[src/rtl/jstk2_spi_responder.sv]
// jstk2_spi_responder: SPI mode-0 slave emulating the PmodJSTK2 joystick.
// Returns a position/button frame and, when JSTK2_RESP_LED_CMD_EN is defined,
// decodes the set-RGB-LED command (0x84) sent by the master.
`timescale 1ns/1ps
module jstk2_spi_responder #(
    parameter int SYNC_STAGES = 2,
    parameter int FRAME_BYTES = 5
) (
    input  logic        clk,
    input  logic        rst,
    input  logic        SCLK,
    input  logic        SS,
    input  logic        MOSI,
    output logic        MISO,
    input  logic [9:0]  x_pos,
    input  logic [9:0]  y_pos,
    input  logic        trigger,
    input  logic        jstk_btn,
    output logic [23:0] led_rgb,
    output logic        led_valid,
    output logic        frame_done,
    output logic        frame_err
);

    localparam logic [2:0] LP_NBYTES = 3'(FRAME_BYTES);
    localparam logic [5:0] LP_NBITS  = 6'(FRAME_BYTES * 8);

    typedef enum logic {S_IDLE, S_ACTIVE} state_t;
    state_t r_state, w_next;

    logic [SYNC_STAGES-1:0] r_sclk_sync, r_ss_sync, r_mosi_sync;
    logic       r_sclk_q, r_ss_q;
    logic       w_sclk_s, w_ss_s;
    logic       w_sclk_rise, w_sclk_fall, w_ss_fall, w_ss_rise;

    logic [9:0] r_snap_x, r_snap_y;
    logic       r_snap_t, r_snap_b;
    logic [7:0] r_shift, w_tx_byte;
    logic [2:0] r_bit_cnt, r_byte_idx;
    logic [5:0] r_total;
    logic       r_frame_done, r_frame_err;

    // SS idles high so a reset never fakes a select edge.
    always_ff @(posedge clk or negedge rst) begin
        if (!rst) begin
            r_sclk_sync <= '0;
            r_ss_sync   <= '1;
            r_mosi_sync <= '0;
            r_sclk_q    <= 1'b0;
            r_ss_q      <= 1'b1;
        end else begin
            r_sclk_sync <= {r_sclk_sync[SYNC_STAGES-2:0], SCLK};
            r_ss_sync   <= {r_ss_sync[SYNC_STAGES-2:0], SS};
            r_mosi_sync <= {r_mosi_sync[SYNC_STAGES-2:0], MOSI};
            r_sclk_q    <= w_sclk_s;
            r_ss_q      <= w_ss_s;
        end
    end

    assign w_sclk_s    = r_sclk_sync[SYNC_STAGES-1];
    assign w_ss_s      = r_ss_sync[SYNC_STAGES-1];
    assign w_sclk_rise =  w_sclk_s & ~r_sclk_q;
    assign w_sclk_fall = ~w_sclk_s &  r_sclk_q;
    assign w_ss_fall   = ~w_ss_s   &  r_ss_q;
    assign w_ss_rise   =  w_ss_s   & ~r_ss_q;

    // State register.
    always_ff @(posedge clk or negedge rst) begin
        if (!rst) r_state <= S_IDLE;
        else      r_state <= w_next;
    end

    // Next state: select opens a frame, deselect closes it.
    always_comb begin
        w_next = r_state;
        case (r_state)
            S_IDLE:   if (w_ss_fall) w_next = S_ACTIVE;
            S_ACTIVE: if (w_ss_rise) w_next = S_IDLE;
        endcase
    end

    // Byte to transmit next; bytes past the frame read as zero.
    always_comb begin
        w_tx_byte = 8'h00;
        if (r_byte_idx < LP_NBYTES) begin
            case (r_byte_idx)
                3'd0:    w_tx_byte = r_snap_x[7:0];
                3'd1:    w_tx_byte = {6'b0, r_snap_x[9:8]};
                3'd2:    w_tx_byte = r_snap_y[7:0];
                3'd3:    w_tx_byte = {6'b0, r_snap_y[9:8]};
                3'd4:    w_tx_byte = {6'b0, r_snap_t, r_snap_b};
                default: w_tx_byte = 8'h00;
            endcase
        end
    end

    // Frame datapath: snapshot, bit counting, MISO shifting, end-of-frame pulses.
    always_ff @(posedge clk or negedge rst) begin
        if (!rst) begin
            r_snap_x     <= '0;
            r_snap_y     <= '0;
            r_snap_t     <= 1'b0;
            r_snap_b     <= 1'b0;
            r_shift      <= '0;
            r_bit_cnt    <= '0;
            r_byte_idx   <= '0;
            r_total      <= '0;
            r_frame_done <= 1'b0;
            r_frame_err  <= 1'b0;
        end else begin
            r_frame_done <= 1'b0;
            r_frame_err  <= 1'b0;
            case (r_state)
                S_IDLE: begin
                    if (w_ss_fall) begin
                        r_snap_x   <= x_pos;
                        r_snap_y   <= y_pos;
                        r_snap_t   <= trigger;
                        r_snap_b   <= jstk_btn;
                        r_shift    <= x_pos[7:0];
                        r_bit_cnt  <= '0;
                        r_byte_idx <= '0;
                        r_total    <= '0;
                    end
                end
                S_ACTIVE: begin
                    // Deselect has priority over any coincident SCLK edge.
                    if (w_ss_rise) begin
                        if (r_total >= LP_NBITS)  r_frame_done <= 1'b1;
                        else if (r_total != 6'd0) r_frame_err  <= 1'b1;
                        r_shift <= '0;
                    end else if (w_sclk_rise) begin
                        r_bit_cnt <= r_bit_cnt + 3'd1;
                        if (r_total != 6'd63) r_total <= r_total + 6'd1;
                        if (r_bit_cnt == 3'd7 && r_byte_idx != 3'd5)
                            r_byte_idx <= r_byte_idx + 3'd1;
                    end else if (w_sclk_fall) begin
                        if (r_bit_cnt == 3'd0) r_shift <= w_tx_byte;
                        else                   r_shift <= {r_shift[6:0], 1'b0};
                    end
                end
            endcase
        end
    end

    assign MISO       = (r_state == S_ACTIVE) & r_shift[7];
    assign frame_done = r_frame_done;
    assign frame_err  = r_frame_err;

`ifdef JSTK2_RESP_LED_CMD_EN
    logic       w_mosi_s;
    logic [7:0] w_rx_byte;
    logic [6:0] r_rx;
    logic [7:0] r_cmd, r_red, r_grn, r_blu;
    logic [23:0] r_led;
    logic       r_led_v;

    assign w_mosi_s  = r_mosi_sync[SYNC_STAGES-1];
    assign w_rx_byte = {r_rx, w_mosi_s};

    // Capture cmd/R/G/B bytes and apply 0x84 at the close of a full frame.
    always_ff @(posedge clk or negedge rst) begin
        if (!rst) begin
            r_rx    <= '0;
            r_cmd   <= '0;
            r_red   <= '0;
            r_grn   <= '0;
            r_blu   <= '0;
            r_led   <= '0;
            r_led_v <= 1'b0;
        end else begin
            r_led_v <= 1'b0;
            if (r_state == S_ACTIVE) begin
                if (w_ss_rise) begin
                    if (r_total >= LP_NBITS && r_cmd == 8'h84) begin
                        r_led   <= {r_red, r_grn, r_blu};
                        r_led_v <= 1'b1;
                    end
                end else if (w_sclk_rise) begin
                    r_rx <= w_rx_byte[6:0];
                    if (r_bit_cnt == 3'd7) begin
                        case (r_byte_idx)
                            3'd0:    r_cmd <= w_rx_byte;
                            3'd1:    r_red <= w_rx_byte;
                            3'd2:    r_grn <= w_rx_byte;
                            3'd3:    r_blu <= w_rx_byte;
                            default: ;
                        endcase
                    end
                end
            end
        end
    end

    assign led_rgb   = r_led;
    assign led_valid = r_led_v;
`else
    logic w_unused_mosi;
    assign w_unused_mosi = r_mosi_sync[SYNC_STAGES-1];
    assign led_rgb   = '0;
    assign led_valid = 1'b0;
`endif

endmodule

[config.mk]
export PLATFORM = asap7
export DESIGN_NAME = jstk2_spi_responder
export DESIGN_NICKNAME = d
export VERILOG_FILES = /design/src/rtl/jstk2_spi_responder.sv
export SDC_FILE = /design/constraint.sdc
export NUM_CORES = 1
export LEC_CHECK = 0
export BUFFER_PORTS_ARGS = -buffer_cell BUFx2_ASAP7_75t_R
export CAP_MARGIN = 20
export CORE_MARGIN = 2
export CORE_UTILIZATION = 45
export CORNER = BC
export DETAILED_ROUTE_END_ITERATION = 6
export GPL_TIMING_DRIVEN = 0
export PLACE_DENSITY_LB_ADDON = 0.3
export SETUP_SLACK_MARGIN = 10.0
export SYNTH_ARGS = -nofsm -noshare
export SYNTH_HDL_FRONTEND = slang
export SYNTH_SLANG_ARGS = --single-unit
[constraint.sdc]
# times in ps, capacitances in fF
create_clock -name clk -period 180 [get_ports clk]
set_clock_uncertainty 5 [all_clocks]
set_input_delay 9 -clock clk [delete_from_list [all_inputs] [get_ports clk]]
set_output_delay 9 -clock clk [all_outputs]
set_load 3 [all_outputs]
---- Word-level counts from Yosys, hierarchy flattened ----
Index checks and enable logic that the tools add are counted.
word-level totals
  register bits ........................... 51
  output and inout bits ................... 28
  logic and storage cells ................. 84
operators by class
  add/subtract/negate cells ............... 3
  $lt $le $gt $ge ......................... 2
  equal/unequal tests ..................... 14
  multiplexer cells ....................... 31
  bitwise operators ....................... 10
  reductions and logical operators ........ 9
operators with widths
  kind                   number
  $mux W8                6
  $pmux W8 S5            1
  $mux W6                4
  $mux W3                6
  $pmux W8 S2            1
  $pmux W3 S2            2
  $pmux W6 S2            1
  $mux W1                9
  $reduce_and A4 Y1      2
  $add A3 B1 Y3 const B  2
  $add A6 B1 Y6 const B  1
  $eq A3 B2 Y1 const B   2
  $eq A3 B3 Y1 const B   2
  $ge A6 B6 Y1 const B   1
  $logic_not A3 Y1       2
  $ne A2 B1 Y1 const B   3
  $ne A6 B6 Y1 const B   1
  $reduce_and A3 Y1      2
  $reduce_bool A6 Y1     1
  $and A1 B1 Y1          5
  $not A1 Y1             5
  $ne A2 B2 Y1 const B   2
  $eq A3 B1 Y1 const B   1
  $lt A3 B3 Y1 const B   1
  other kinds (6)        6

---- Longest topological paths before layout ----
Gate-level depths: netlist of the first run.
  depth in word-level cells ............... 8
  depth in mapped cells ................... 6
  mapped depth without buffers ............ 5

---- Least setup slack after synthesis of the first run ----
OpenSTA, ideal clock, no wires.
  path kind ............................... register -> register
  start point ............................. reg r_total[1]
  end point ............................... reg r_total[2]
  library setup time ...................... 14.7 ps
  arrival ................................. 170.0 ps
  slack ................................... -9.7 ps
  cell stages (with the launch flop) ...... 6
  path buffers ............................ 0
  period minus slack after synthesis ...... 189.7 ps
  path through ............................ DFFASRHQNx1 > OR4x1 > OR4x1 > AND3x2 > AOI21x1 > OA21x2
on the way
  cells in the longest elaborated chain, start to end .. 5
  elaborated cells on any way between the ends .. 8
  those cells by class .................... add/sub: 1; eq/ne: 2; mux: 4; reduce/logical: 1
RTL lines
  what                    line  RTL
  start, declared         40    logic [5:0] r_total;
  start signal, assigned  134   if (r_total != 6'd63) r_total <= r_total + 6'd1;
  $add A6 B1 Y6           134
  $mux W6                 134
  $mux W6                 132   end else if (w_sclk_rise) begin
  $mux W6                 128   if (w_ss_rise) begin
  $pmux W6 S2             113   case (r_state)
Several ways; a longest one is shown, not always the timed one. The select of a mux whose other input is x is not followed.
A chain may end at the register's enable or synchronous reset.

---- Final worst setup path of the first run ----
  start point ............................. reg r_total[0]
  end point ............................... reg r_total[1]
The elaborated chain is that of the path after synthesis.

==> out/metrics.yaml, run 1 <==
status:
  status: "finished, violations left"
  violations: "negative hold slack, negative setup slack"
timing:
  worst_pin_slew_ps: 185
  hold_violations: 4
  setup_viol: 4
  rsz0062_at_grt: "yes"
  whs_ps: -2.09
  fin_ws_ps: -1.11
  finalCritPeriodShare: 1.01
  fin_crit_ps: 181
  max_freq_mhz: 5520
  maxSlewHeadroom: 0.423
  slew_violations: 0
drt:
  routedWlPerCell_um: 1.62
  via_per_inst: 5.72
  wl_m2_um: 319
  dr_total_vias: 3210
  drtIter0Drc: 114
  dr.pass1.iters: 4
  dr_wl_m4_um: 86
  postRouteAntennaNets: 0
  drc: 0
  totalWireLength_um: 908
  dr_wl_m3_um: 462
layout:
  area_growth_pct: 40.4
  fillers: 421
  utilization: 0.653
  layout-drive-gt1-share: 0.434
  nNetsFinal: 519
  fin_cells: 561
  n_antenna_cell: 0
global_route:
  grt_pass1_vias: 3158
  grt_max_degree: 52
  grt.total_usage: 0.0616
  grt_pass1_wl_um: 1470
  grt_overflow_total: 0
synthesis:
  synthDistinctLibCells: 31
  synth_area_leaders: "DFFASRHQNx1, AO21x1, BUFx2"
  synthAdderAreaFrac: 0
  ys_ff_latch: 51
  synth_xor_area_frac: 0
  synth_comb_area_leader: "compound AO/OA/AOI/OAI gates"
  synthTopCellsByCount: "DFFASRHQNx1, AO21x1, BUFx2"
  synth-compound-area-share: 0.211
  yosysMostFrequentCell: "DFFASRHQNx1"
  postSynthCellCount: 290
  netlist_area_um2: 39.9
  synth_warnings: 1
  synth.avg_cell_area_um2: 0.137
  async_flop_share: 1.00
  synth_ff_type: "DFFASRHQNx1"
  netlist.top_cell.by_area: "DFFASRHQNx1"
  yosysSeqAreaShare: 0.485
  synth-simple-area-share: 0.194
  synthDominantCellAreaShare: 0.485
floorplanning:
  ioPinCount: 55
  core_region_area_um2: 85.8
  rows: 34
  die_h_um: 13.4
  initial_core_util: 0.465
  chipWidth_um: 13.4
  die_area_um2: 180
clock_network:
  cts_tree: "built"
  htree_levels: 2
  cts_buffers: 5
  cts_sinks: 51
  cts_root_buf: "BUFx2"
  clk_latency_ps: 43
  clk_pin_slew_ps: 33
  clockBufferDepth: 2
worst_hold_path:
  hold_class: "in -> async"
worst_setup_path:
  r2r-start: "r_total[0]"
  crit_required_ps: 207
  path_max_fanout: 5
  r2r_setup_slack_ps: -1
  cp-start-kind: "flip-flop"
  crit_start: "r_total[0]"
  path_class: "reg -> reg"
  rr_worst_depth: 4
  rr_endpoint: "r_total[1]"
  cp-end-kind: "flip-flop"
  cp.arrival_ps: 208
power_and_ir_drop:
  leakage_nw: 28.2
  total_power_mw: 1.24
  power_density_mw_per_mm2: 22200
  ir_worst_vdd_mv: 6.76
placed_design:
  io_buffers: 28
  gp_congestion: 0.573
  placedCellCount: 460
  place_hpwl_um: 601
job:
  cap_violations: 0
power breakdown:
part / switching (mW) / internal, mW
clock network: 0.137 / 0.0518
logic: 0.252 / 0.288
registers: 0.0616 / 0.453
total: 0.450 / 0.793
through the flow:
step	instance area, um2	TNS (ps)	hold slack [ps]	worst slack [ps]
floorplan	43.3	-12.0	-21.8	-6.99
global placement	47.3	-159	5.08	-20.7
detailed placement	47.3	-168	5.14	-21.2
CTS	54.4	-0.0612	3.91	-0.0612
global route	56.0	-30.9	2.49	-5.19
finish	56.0	-2.66	-2.09	-1.11
registers in the layout (all words and copies together), names as in the netlist, 2 cells and up:
name,cells
r_bit_cnt,3
r_byte_idx,3
r_sclk_sync,2
r_shift,8
r_snap_x,10
r_snap_y,10
r_ss_sync,2
r_total,6
layout by cell type, fill, tap and decap left out, types with 2 or more instances in the layout:
cell	n
INVx2	3
AND5x1	3
INVx1	28
OAI22x1	2
AND4x1	3
OA21x2	13
OR4x1	2
BUFx4f	3
AOI21x1	3
NAND2x1	21
AO21x1	41
OR3x1	5
TIELOx1	25
OR5x1	3
TIEHIx1	51
OA211x2	3
BUFx2	127
NAND2x2	2
NOR2x1	19
AND3x1	3
OR2x2	2
DFFASRHQNx1	51
OAI21x1	7
INVx3	2
BUFx6f	10
AND2x2	16
BUFx3	26
AO32x1	8
AO21x2	2
how the worst max path moves through the flow:
stage,cells after the start,end
6_report,4,r_total[1]
3_3_place_gp,6,r_total[2]
2_1_floorplan,5,r_total[2]
5_1_grt,5,r_byte_idx[1]
4_1_cts,5,r_total[2]
3_5_place_dp,6,r_total[2]
critical path, cell delays in order, from the launching register on:
cell         delay [ps]
DFFASRHQNx1          58
OR4x1                32
OR4x1                34
OA211x2              32
OAI22x1               9
kinds of logic after synthesis:
kind of cell,count (synthesis)
simple gates,84
flops,51
compound gates,83
buf+inv,70
other cells,2
per-layer routing:
layer	vias to the layer above	share of wire	global-route usage
M1	1276	-	-
M2	1712	0.35	0.130
M3	182	0.51	0.131
M4	36	0.095	0.0185
M5	2	0.042	0.0169
M6	2	0	0.000339
M7	-	0.0011	0.00128
timing repair:
| item | CTS | global route |
|---|---|---|
| setup buffers | 16 | 9 |
| gates resized for setup | 12 | 18 |
| endpoints found under the setup margin | 40 | 32 |
| hold buffers | 65 | 0 |
| gates cloned | 1 | 2 |
| pin swaps | 3 | 8 |
| endpoints found under the hold margin | 80 | 0 |
area by class of cell:
type	instances	area, um2	share of cell area
repair buffers	121	9.51	0.170
tie cells	76	3.32	0.0594
well taps	68	1.98	0.0354
plain buffers	39	3.40	0.0607
inverters	31	1.40	0.0250
clock inverters	2	0.146	0.00260
clock buffers	6	0.437	0.00781
flip-flops and latches	51	19.3	0.345
multi-input cells	167	16.4	0.294
Note: power is estimated with default switching activity, not from simulation.
==> run 2, diff against run 1 <==
BUFFER_PORTS_ARGS = -buffer_cell BUFx3_ASAP7_75t_R   (was -buffer_cell BUFx2_ASAP7_75t_R)
==> run 2 against run 1 <==
Against the previous run: maximum frequency about the same; setup slack about the same; die area unchanged; critical endpoint is now r_total[2]; critical path depth up 2; largest power group unchanged; flip-flop and latch count unchanged; power up 5.2%; the flow finishes with violations (negative setup slack); via count up 5.3%; sequential power about the same; highest routed layer is now M5; first-iteration DRC count down 13%; global-route usage up 0.30 points; cell count up 1.1%.
==> out/metrics.yaml, run 2 (synthesized netlist as in run 1, its figures left out) <==
status:
  status: "finished, violations left"
  violations: "negative setup slack"
drt:
  totalWireLength_um: 932  # +2.6%
  postRouteAntennaNets: 0  # unchanged
  dr_total_vias: 3380  # +5.3%
  drtIter0Drc: 99  # -13%
  dr.pass1.iters: 6  # +2
  drc: 0  # unchanged
  routedWlPerCell_um: 1.64  # +1.6%
  via_per_inst: 5.96  # +4.2%
worst_setup_path:
  cpMaxStageDelayCell: "DFFASRHQNx1"
  path_common_cell: "OA21x2"
  path_cells: "INVx2 > OA21x2 > AO21x2 > BUFx6f > AND3x1 > OA21x2"
  path_class: "reg -> reg"
  cp-start-kind: "flip-flop"
  cp-end-kind: "flip-flop"
  path_max_fanout: 5  # unchanged
  critPathBufInv: 2  # +2
  crit_required_ps: 208  # about the same
  path_delay_family: "compound AO/OA/AOI/OAI gates"
  cp_slowest_stage_delay_ps: 59  # about the same
  cp.arrival_ps: 209  # about the same
timing:
  hold_violations: 0  # -4
  setup_tns_ps: -1.13  # +1.53 ps
  rsz0062_at_grt: "yes"
  fin_crit_ps: 181  # -0.0308 ps
  max_freq_mhz: 5520  # about the same
  whs_ps: 4.43  # +6.51 ps
  setup_viol: 2  # -2
  fin_ws_ps: -1.08  # +0.0308 ps
  finalCritPeriodShare: 1.01  # about the same
  maxSlewHeadroom: 0.475  # +0.0521
  slew_violations: 0  # unchanged
  worst_pin_slew_ps: 168  # -16.7 ps
job:
  cap_violations: 0  # unchanged
floorplanning:
  die_h_um: 13.4  # unchanged
  core_region_area_um2: 85.8  # unchanged
  initial_core_util: 0.465  # unchanged
  die_area_um2: 180  # unchanged
  ioPinCount: 55  # unchanged
  rows: 34  # unchanged
  chipWidth_um: 13.4  # unchanged
power_and_ir_drop:
  power_density_mw_per_mm2: 22900  # +3.0%
  leakage_nw: 29.3  # +3.8%
  ir_worst_vdd_mv: 6.47  # -4.3%
global_route:
  grt_pass1_vias: 3218  # +1.9%
  use_m3: 0.135  # +0.00384
  grt_pass1_wl_um: 1540  # +4.7%
  grt.total_usage: 0.0645  # +0.00296
  gr-usage-m4: 0.0207  # +0.00221
  grt_overflow_total: 0  # unchanged
  globalRoutem2Util: 0.139  # +0.00861
  busiest_layer: "M2"
  grt_max_degree: 49  # -5.8%
layout:
  layout_commonest_cell: "BUFx2"
  area_growth_pct: 43.4
  n_antenna_cell: 0  # unchanged
  final_cell_mix: "BUFx2, BUFx3, DFFASRHQNx1, TIEHIx1, AO21x1"
  nNetsFinal: 525  # +1.2%
  layout-drive-gt1-share: 0.445  # +0.0108
  top_regs: "r_snap_x x10, r_snap_y x10, r_shift x8"
  fillers: 439  # +4.3%
  fin_cells: 567  # +1.1%
clock_network:
  clockBufferDepth: 2  # unchanged
  htree_levels: 2  # unchanged
  cts_root_buf: "BUFx2"
  clk_latency_ps: 43  # about the same
  cts_tree: "built"
  cts_sinks: 51  # unchanged
  cts_buffers: 5  # unchanged
  clk_pin_slew_ps: 32  # -2 ps
placed_design:
  io_buffers: 28  # unchanged
  placedCellCount: 460  # unchanged
  gp_congestion: 0.571  # -0.51%
  place_hpwl_um: 602  # about the same
  place_ws_ps: -21.6  # -0.439 ps
worst_hold_path:
  hold_class: "in -> reg"
run 2: cell count changes in the layout (fill, tap and decap cells not counted), sizes merged:
cell  change
INV       -2
BUF       +8
run 2: layer usage:
metal / vias up / part of all wire / wire length (um)
M6: 0 / 0 / 0
M7: - / 0 / 0
M5: 0 / 0.039 / 36
M4: 38 / 0.11 / 106
M3: 292 / 0.50 / 470
M1: 1288 / - / -
M2: 1762 / 0.34 / 318
run 2: timing repair:
item,in CTS,in global routing
hold endpoints to repair,83,0
pin swaps,17,4
setup buffers,23,4
setup endpoints to repair,36,30
hold buffers,70,0
gates cloned,2,0
resized for setup,16,9
run 2: per-stage QoR:
step | instance area (um2) | power, mW | util
2_1_floorplan | 43.3 | 0.898 | -
3_3_place_gp | 47.7 | 0.962 | 0.556
3_5_place_dp | 47.7 | 0.968 | 0.556
4_1_cts | 56.5 | 1.28 | 0.659
5_1_grt | 57.2 | 1.35 | 0.666
6_report | 57.2 | 1.31 | 0.666
run 2: final timing paths:
kind,from,endpoint,slack [ps],depth (start not counted)
hold / removal,SCLK,r_sclk_sync[0],4,5
hold reg to reg,r_ss_sync[0],r_ss_sync[1],27,1
setup / recovery,r_state,r_total[2],-1,6
setup reg to reg,r_state,r_total[2],-1,6
max in group asynchronous,rst,r_shift[1],86,6
min in group asynchronous,rst,r_ss_sync[0],9,6
run 2: area by class of cell:
| class | instances | area (um2) | area share |
|---|---|---|---|
| Buffer | 39 | 3.27 | 0.0571 |
| Tie cell | 76 | 3.32 | 0.0582 |
| Sequential cell | 51 | 19.3 | 0.338 |
| Timing Repair Buffer | 127 | 10.5 | 0.184 |
| Tap cell | 68 | 1.98 | 0.0347 |
| Multi-Input combinational cell | 167 | 16.6 | 0.290 |
| Inverter | 31 | 1.40 | 0.0245 |
| Clock buffer | 8 | 0.787 | 0.0138 |
run 2: where the power goes:
| group | internal [mW] | switching (mW) | leakage [nW] |
|---|---|---|---|
| registers | 0.453 | 0.0651 | 5.75 |
| clock network | 0.0950 | 0.131 | 0.565 |
| logic | 0.304 | 0.259 | 23.0 |
| total | 0.852 | 0.455 | 29.3 |
run 2: worst min-delay path, delay by kind of cell:
kind / cells / cell delay [ps]
buffers and inverters: 5 / 57
==> run 3, diff against run 2 <==
ABC_AREA = 1   (was unset)
==> run 3 against run 2 <==
Against the previous run: the flow still finishes with violations (negative setup slack); count of clock-buffer cells in the layout shrank 1; critical path type unchanged; hold slack got worse by 2.7 ps; combinational power increased by 52%.
==> out/metrics.yaml, run 3 <==
status:
  status: "finished, violations left"
  violations: "negative setup slack"
synthesis:
  synth_ff_type: "DFFASRHQNx1"
  netlist_area_um2: 43.7  # +9.5%
  postSynthCellCount: 326  # +12%
  synth_area_leaders: "DFFASRHQNx1, AO21x1, NAND2x1"
  netlist.top_cell.by_area: "DFFASRHQNx1"
  synth_comb_area_leader: "simple AND/OR/NAND/NOR gates"
  ys_ff_latch: 51  # unchanged
  synth-compound-area-share: 0.192  # -0.0194
  synthDistinctLibCells: 27  # -13%
  synthTopCellsByCount: "DFFASRHQNx1, INVx1, AO21x1"
  synthDominantCellAreaShare: 0.443  # -0.0421
  synth_warnings: 1  # unchanged
  yosysMostFrequentCell: "DFFASRHQNx1"
  synthAdderAreaFrac: 0  # unchanged
  async_flop_share: 1.00  # unchanged
  synth.avg_cell_area_um2: 0.134  # -2.6%
  yosysSeqAreaShare: 0.443  # -0.0421
  synth-simple-area-share: 0.237  # +0.0426
  synth_xor_area_frac: 0.0110  # +0.0110
timing:
  slew_violations: 0  # unchanged
  rsz0062_at_grt: "yes"
  whs_ps: 1.76  # -2.66 ps
  max_freq_mhz: 5540  # +0.26%
  fin_ws_ps: -0.607  # +0.477 ps
  maxSlewHeadroom: 0.506  # +0.0316
  setup_viol: 2  # unchanged
  worst_pin_slew_ps: 158  # -10.1 ps
  setup_tns_ps: -0.619  # +0.507 ps
  fin_crit_ps: 181  # -0.477 ps
  finalCritPeriodShare: 1.00  # -0.00265
  hold_violations: 0  # unchanged
layout:
  utilization: 0.674  # +0.00759
  layout-drive-gt1-share: 0.413  # -0.0323
  fin_cells: 608  # +7.2%
  final_cell_mix: "BUFx2, BUFx3, DFFASRHQNx1, TIEHIx1, INVx1"
  area_growth_pct: 42.6
  n_antenna_cell: 0  # unchanged
  layout_commonest_cell: "BUFx2"
  top_regs: "r_snap_x x10, r_snap_y x10, r_shift x8"
  nNetsFinal: 564  # +7.4%
  final_cell_area_um2: 62.3  # +8.9%
drt:
  via_per_inst: 5.61  # -5.9%
  routedWlPerCell_um: 1.54  # -6.5%
  dr.pass1.iters: 4  # -2
  drtIter0Drc: 53  # -46%
  postRouteAntennaNets: 0  # unchanged
  dr_total_vias: 3412  # +0.95%
  totalWireLength_um: 934  # +0.21%
  drc: 0  # unchanged
floorplanning:
  ioPinCount: 55  # unchanged
  core_region_area_um2: 92.4  # +7.7%
  rows: 35  # +2.9%
  die_area_um2: 192  # +6.6%
  initial_core_util: 0.473  # +0.00781
  chipWidth_um: 13.8  # +3.3%
  die_h_um: 13.8  # +3.3%
worst_hold_path:
  hold_class: "in -> reg"
power_and_ir_drop:
  leakage_nw: 33.0  # +13%
  power_density_mw_per_mm2: 26400  # +16%
  total_power_mw: 1.65  # +26%
  ir_worst_vdd_mv: 8.40  # +30%
worst_setup_path:
  path_class: "reg -> reg"
  cp-end-kind: "flip-flop"
  cp-start-kind: "flip-flop"
  path_max_fanout: 8  # +3
  cp.arrival_ps: 205  # -4 ps
  crit_required_ps: 204  # -4 ps
clock_network:
  htree_levels: 2  # unchanged
  clockBufferDepth: 2  # unchanged
  cts_root_buf: "BUFx2"
  clk_latency_ps: 43  # about the same
  clk_pin_slew_ps: 35  # +3 ps
  cts_sinks: 51  # unchanged
  cts_tree: "built"
  cts_buffers: 5  # unchanged
placed_design:
  place_area_um2: 51.5  # +8.0%
  place_hpwl_um: 634  # +5.4%
  gp_congestion: 0.559  # -2.0%
  place_ws_ps: -9.07  # +12.6 ps
  placedCellCount: 498  # +8.3%
  io_buffers: 28  # unchanged
global_route:
  grt_overflow_total: 0  # unchanged
  grt_pass1_wl_um: 1490  # -3.4%
  grt.total_usage: 0.0584  # -0.00610
  grt_pass1_vias: 3084  # -4.2%
  grt_max_degree: 49  # unchanged
job:
  cap_violations: 0  # unchanged
run 3: changes by cell type after synthesis, moves of 5 or more:
cell     delta
AND3x1     +24
AOI21x1    +19
INVx1      +13
NAND3x1     +9
OA21x2      -9
AO32x1      -8
NAND2x1     +8
AO21x1      -7
OAI21x1     +7
OR3x1       -6
BUFx2       -5
run 3: what timing repair did:
action	4_1_cts	5_1_grt
setup buffers	14	16
endpoints found under the setup margin	40	41
pin swaps	14	26
endpoints found under the hold margin	83	6
hold buffers	66	6
gates resized for setup	25	17
gates cloned	1	0
run 3: area by class of cell:
class	instances	area, um2
clock inverter	1	0.0875
multi-input combinational	191	20.5
tap	70	2.04
fill	462	30.1
sequential	51	19.3
timing repair buffer	131	10.8
clock buffer	7	0.714
inverter	43	1.97
tie	76	3.32
buffer	38	3.44
run 3: where the power goes:
group | switching (mW) | leakage (nW) | internal (mW)
clock network | 0.140 | 0.587 | 0.0922
logic | 0.460 | 26.6 | 0.393
registers | 0.0673 | 5.73 | 0.494
run 3: path summary, 6_finish.rpt:
check / slack [ps] / endpoint / cells after the start / startpoint
setup / recovery: -0.6 / r_byte_idx[1] / 7 / r_state
hold / removal: 2 / r_snap_y[0] / 5 / y_pos[0]
setup reg to reg: -0.6 / r_byte_idx[1] / 7 / r_state
hold reg to reg: 24 / r_sclk_sync[1] / 1 / r_sclk_sync[0]
max in group asynchronous: 88 / r_snap_y[9] / 6 / rst
min in group asynchronous: 9 / r_ss_sync[0] / 6 / rst
run 3: critical path, cell delays in order, from the launching register on:
cell and delay, ps:
DFFASRHQNx1 52, BUFx3 18, BUFx6f 15, BUFx6f 14, AO21x2 27, NAND2x2 17, NAND2x1 10, NAND2x1 8
run 3: logic make-up after synthesis:
family / count (synthesis)
AOI/OAI and AO/OA: 80
DFF: 51
buffers and inverters: 82
xor gates and xnor gates: 3
and+or+nand+nor: 108
other: 2
run 3: metal layers:
metal / GRT usage / vias up / wire length, um
M1: - / 1365 / -
M2: 0.134 / 1817 / 346
M3: 0.115 / 194 / 456
M4: 0.0225 / 36 / 103
M5: 0.0141 / 0 / 27
M6: 0 / 0 / 0
M7: 0 / - / 0
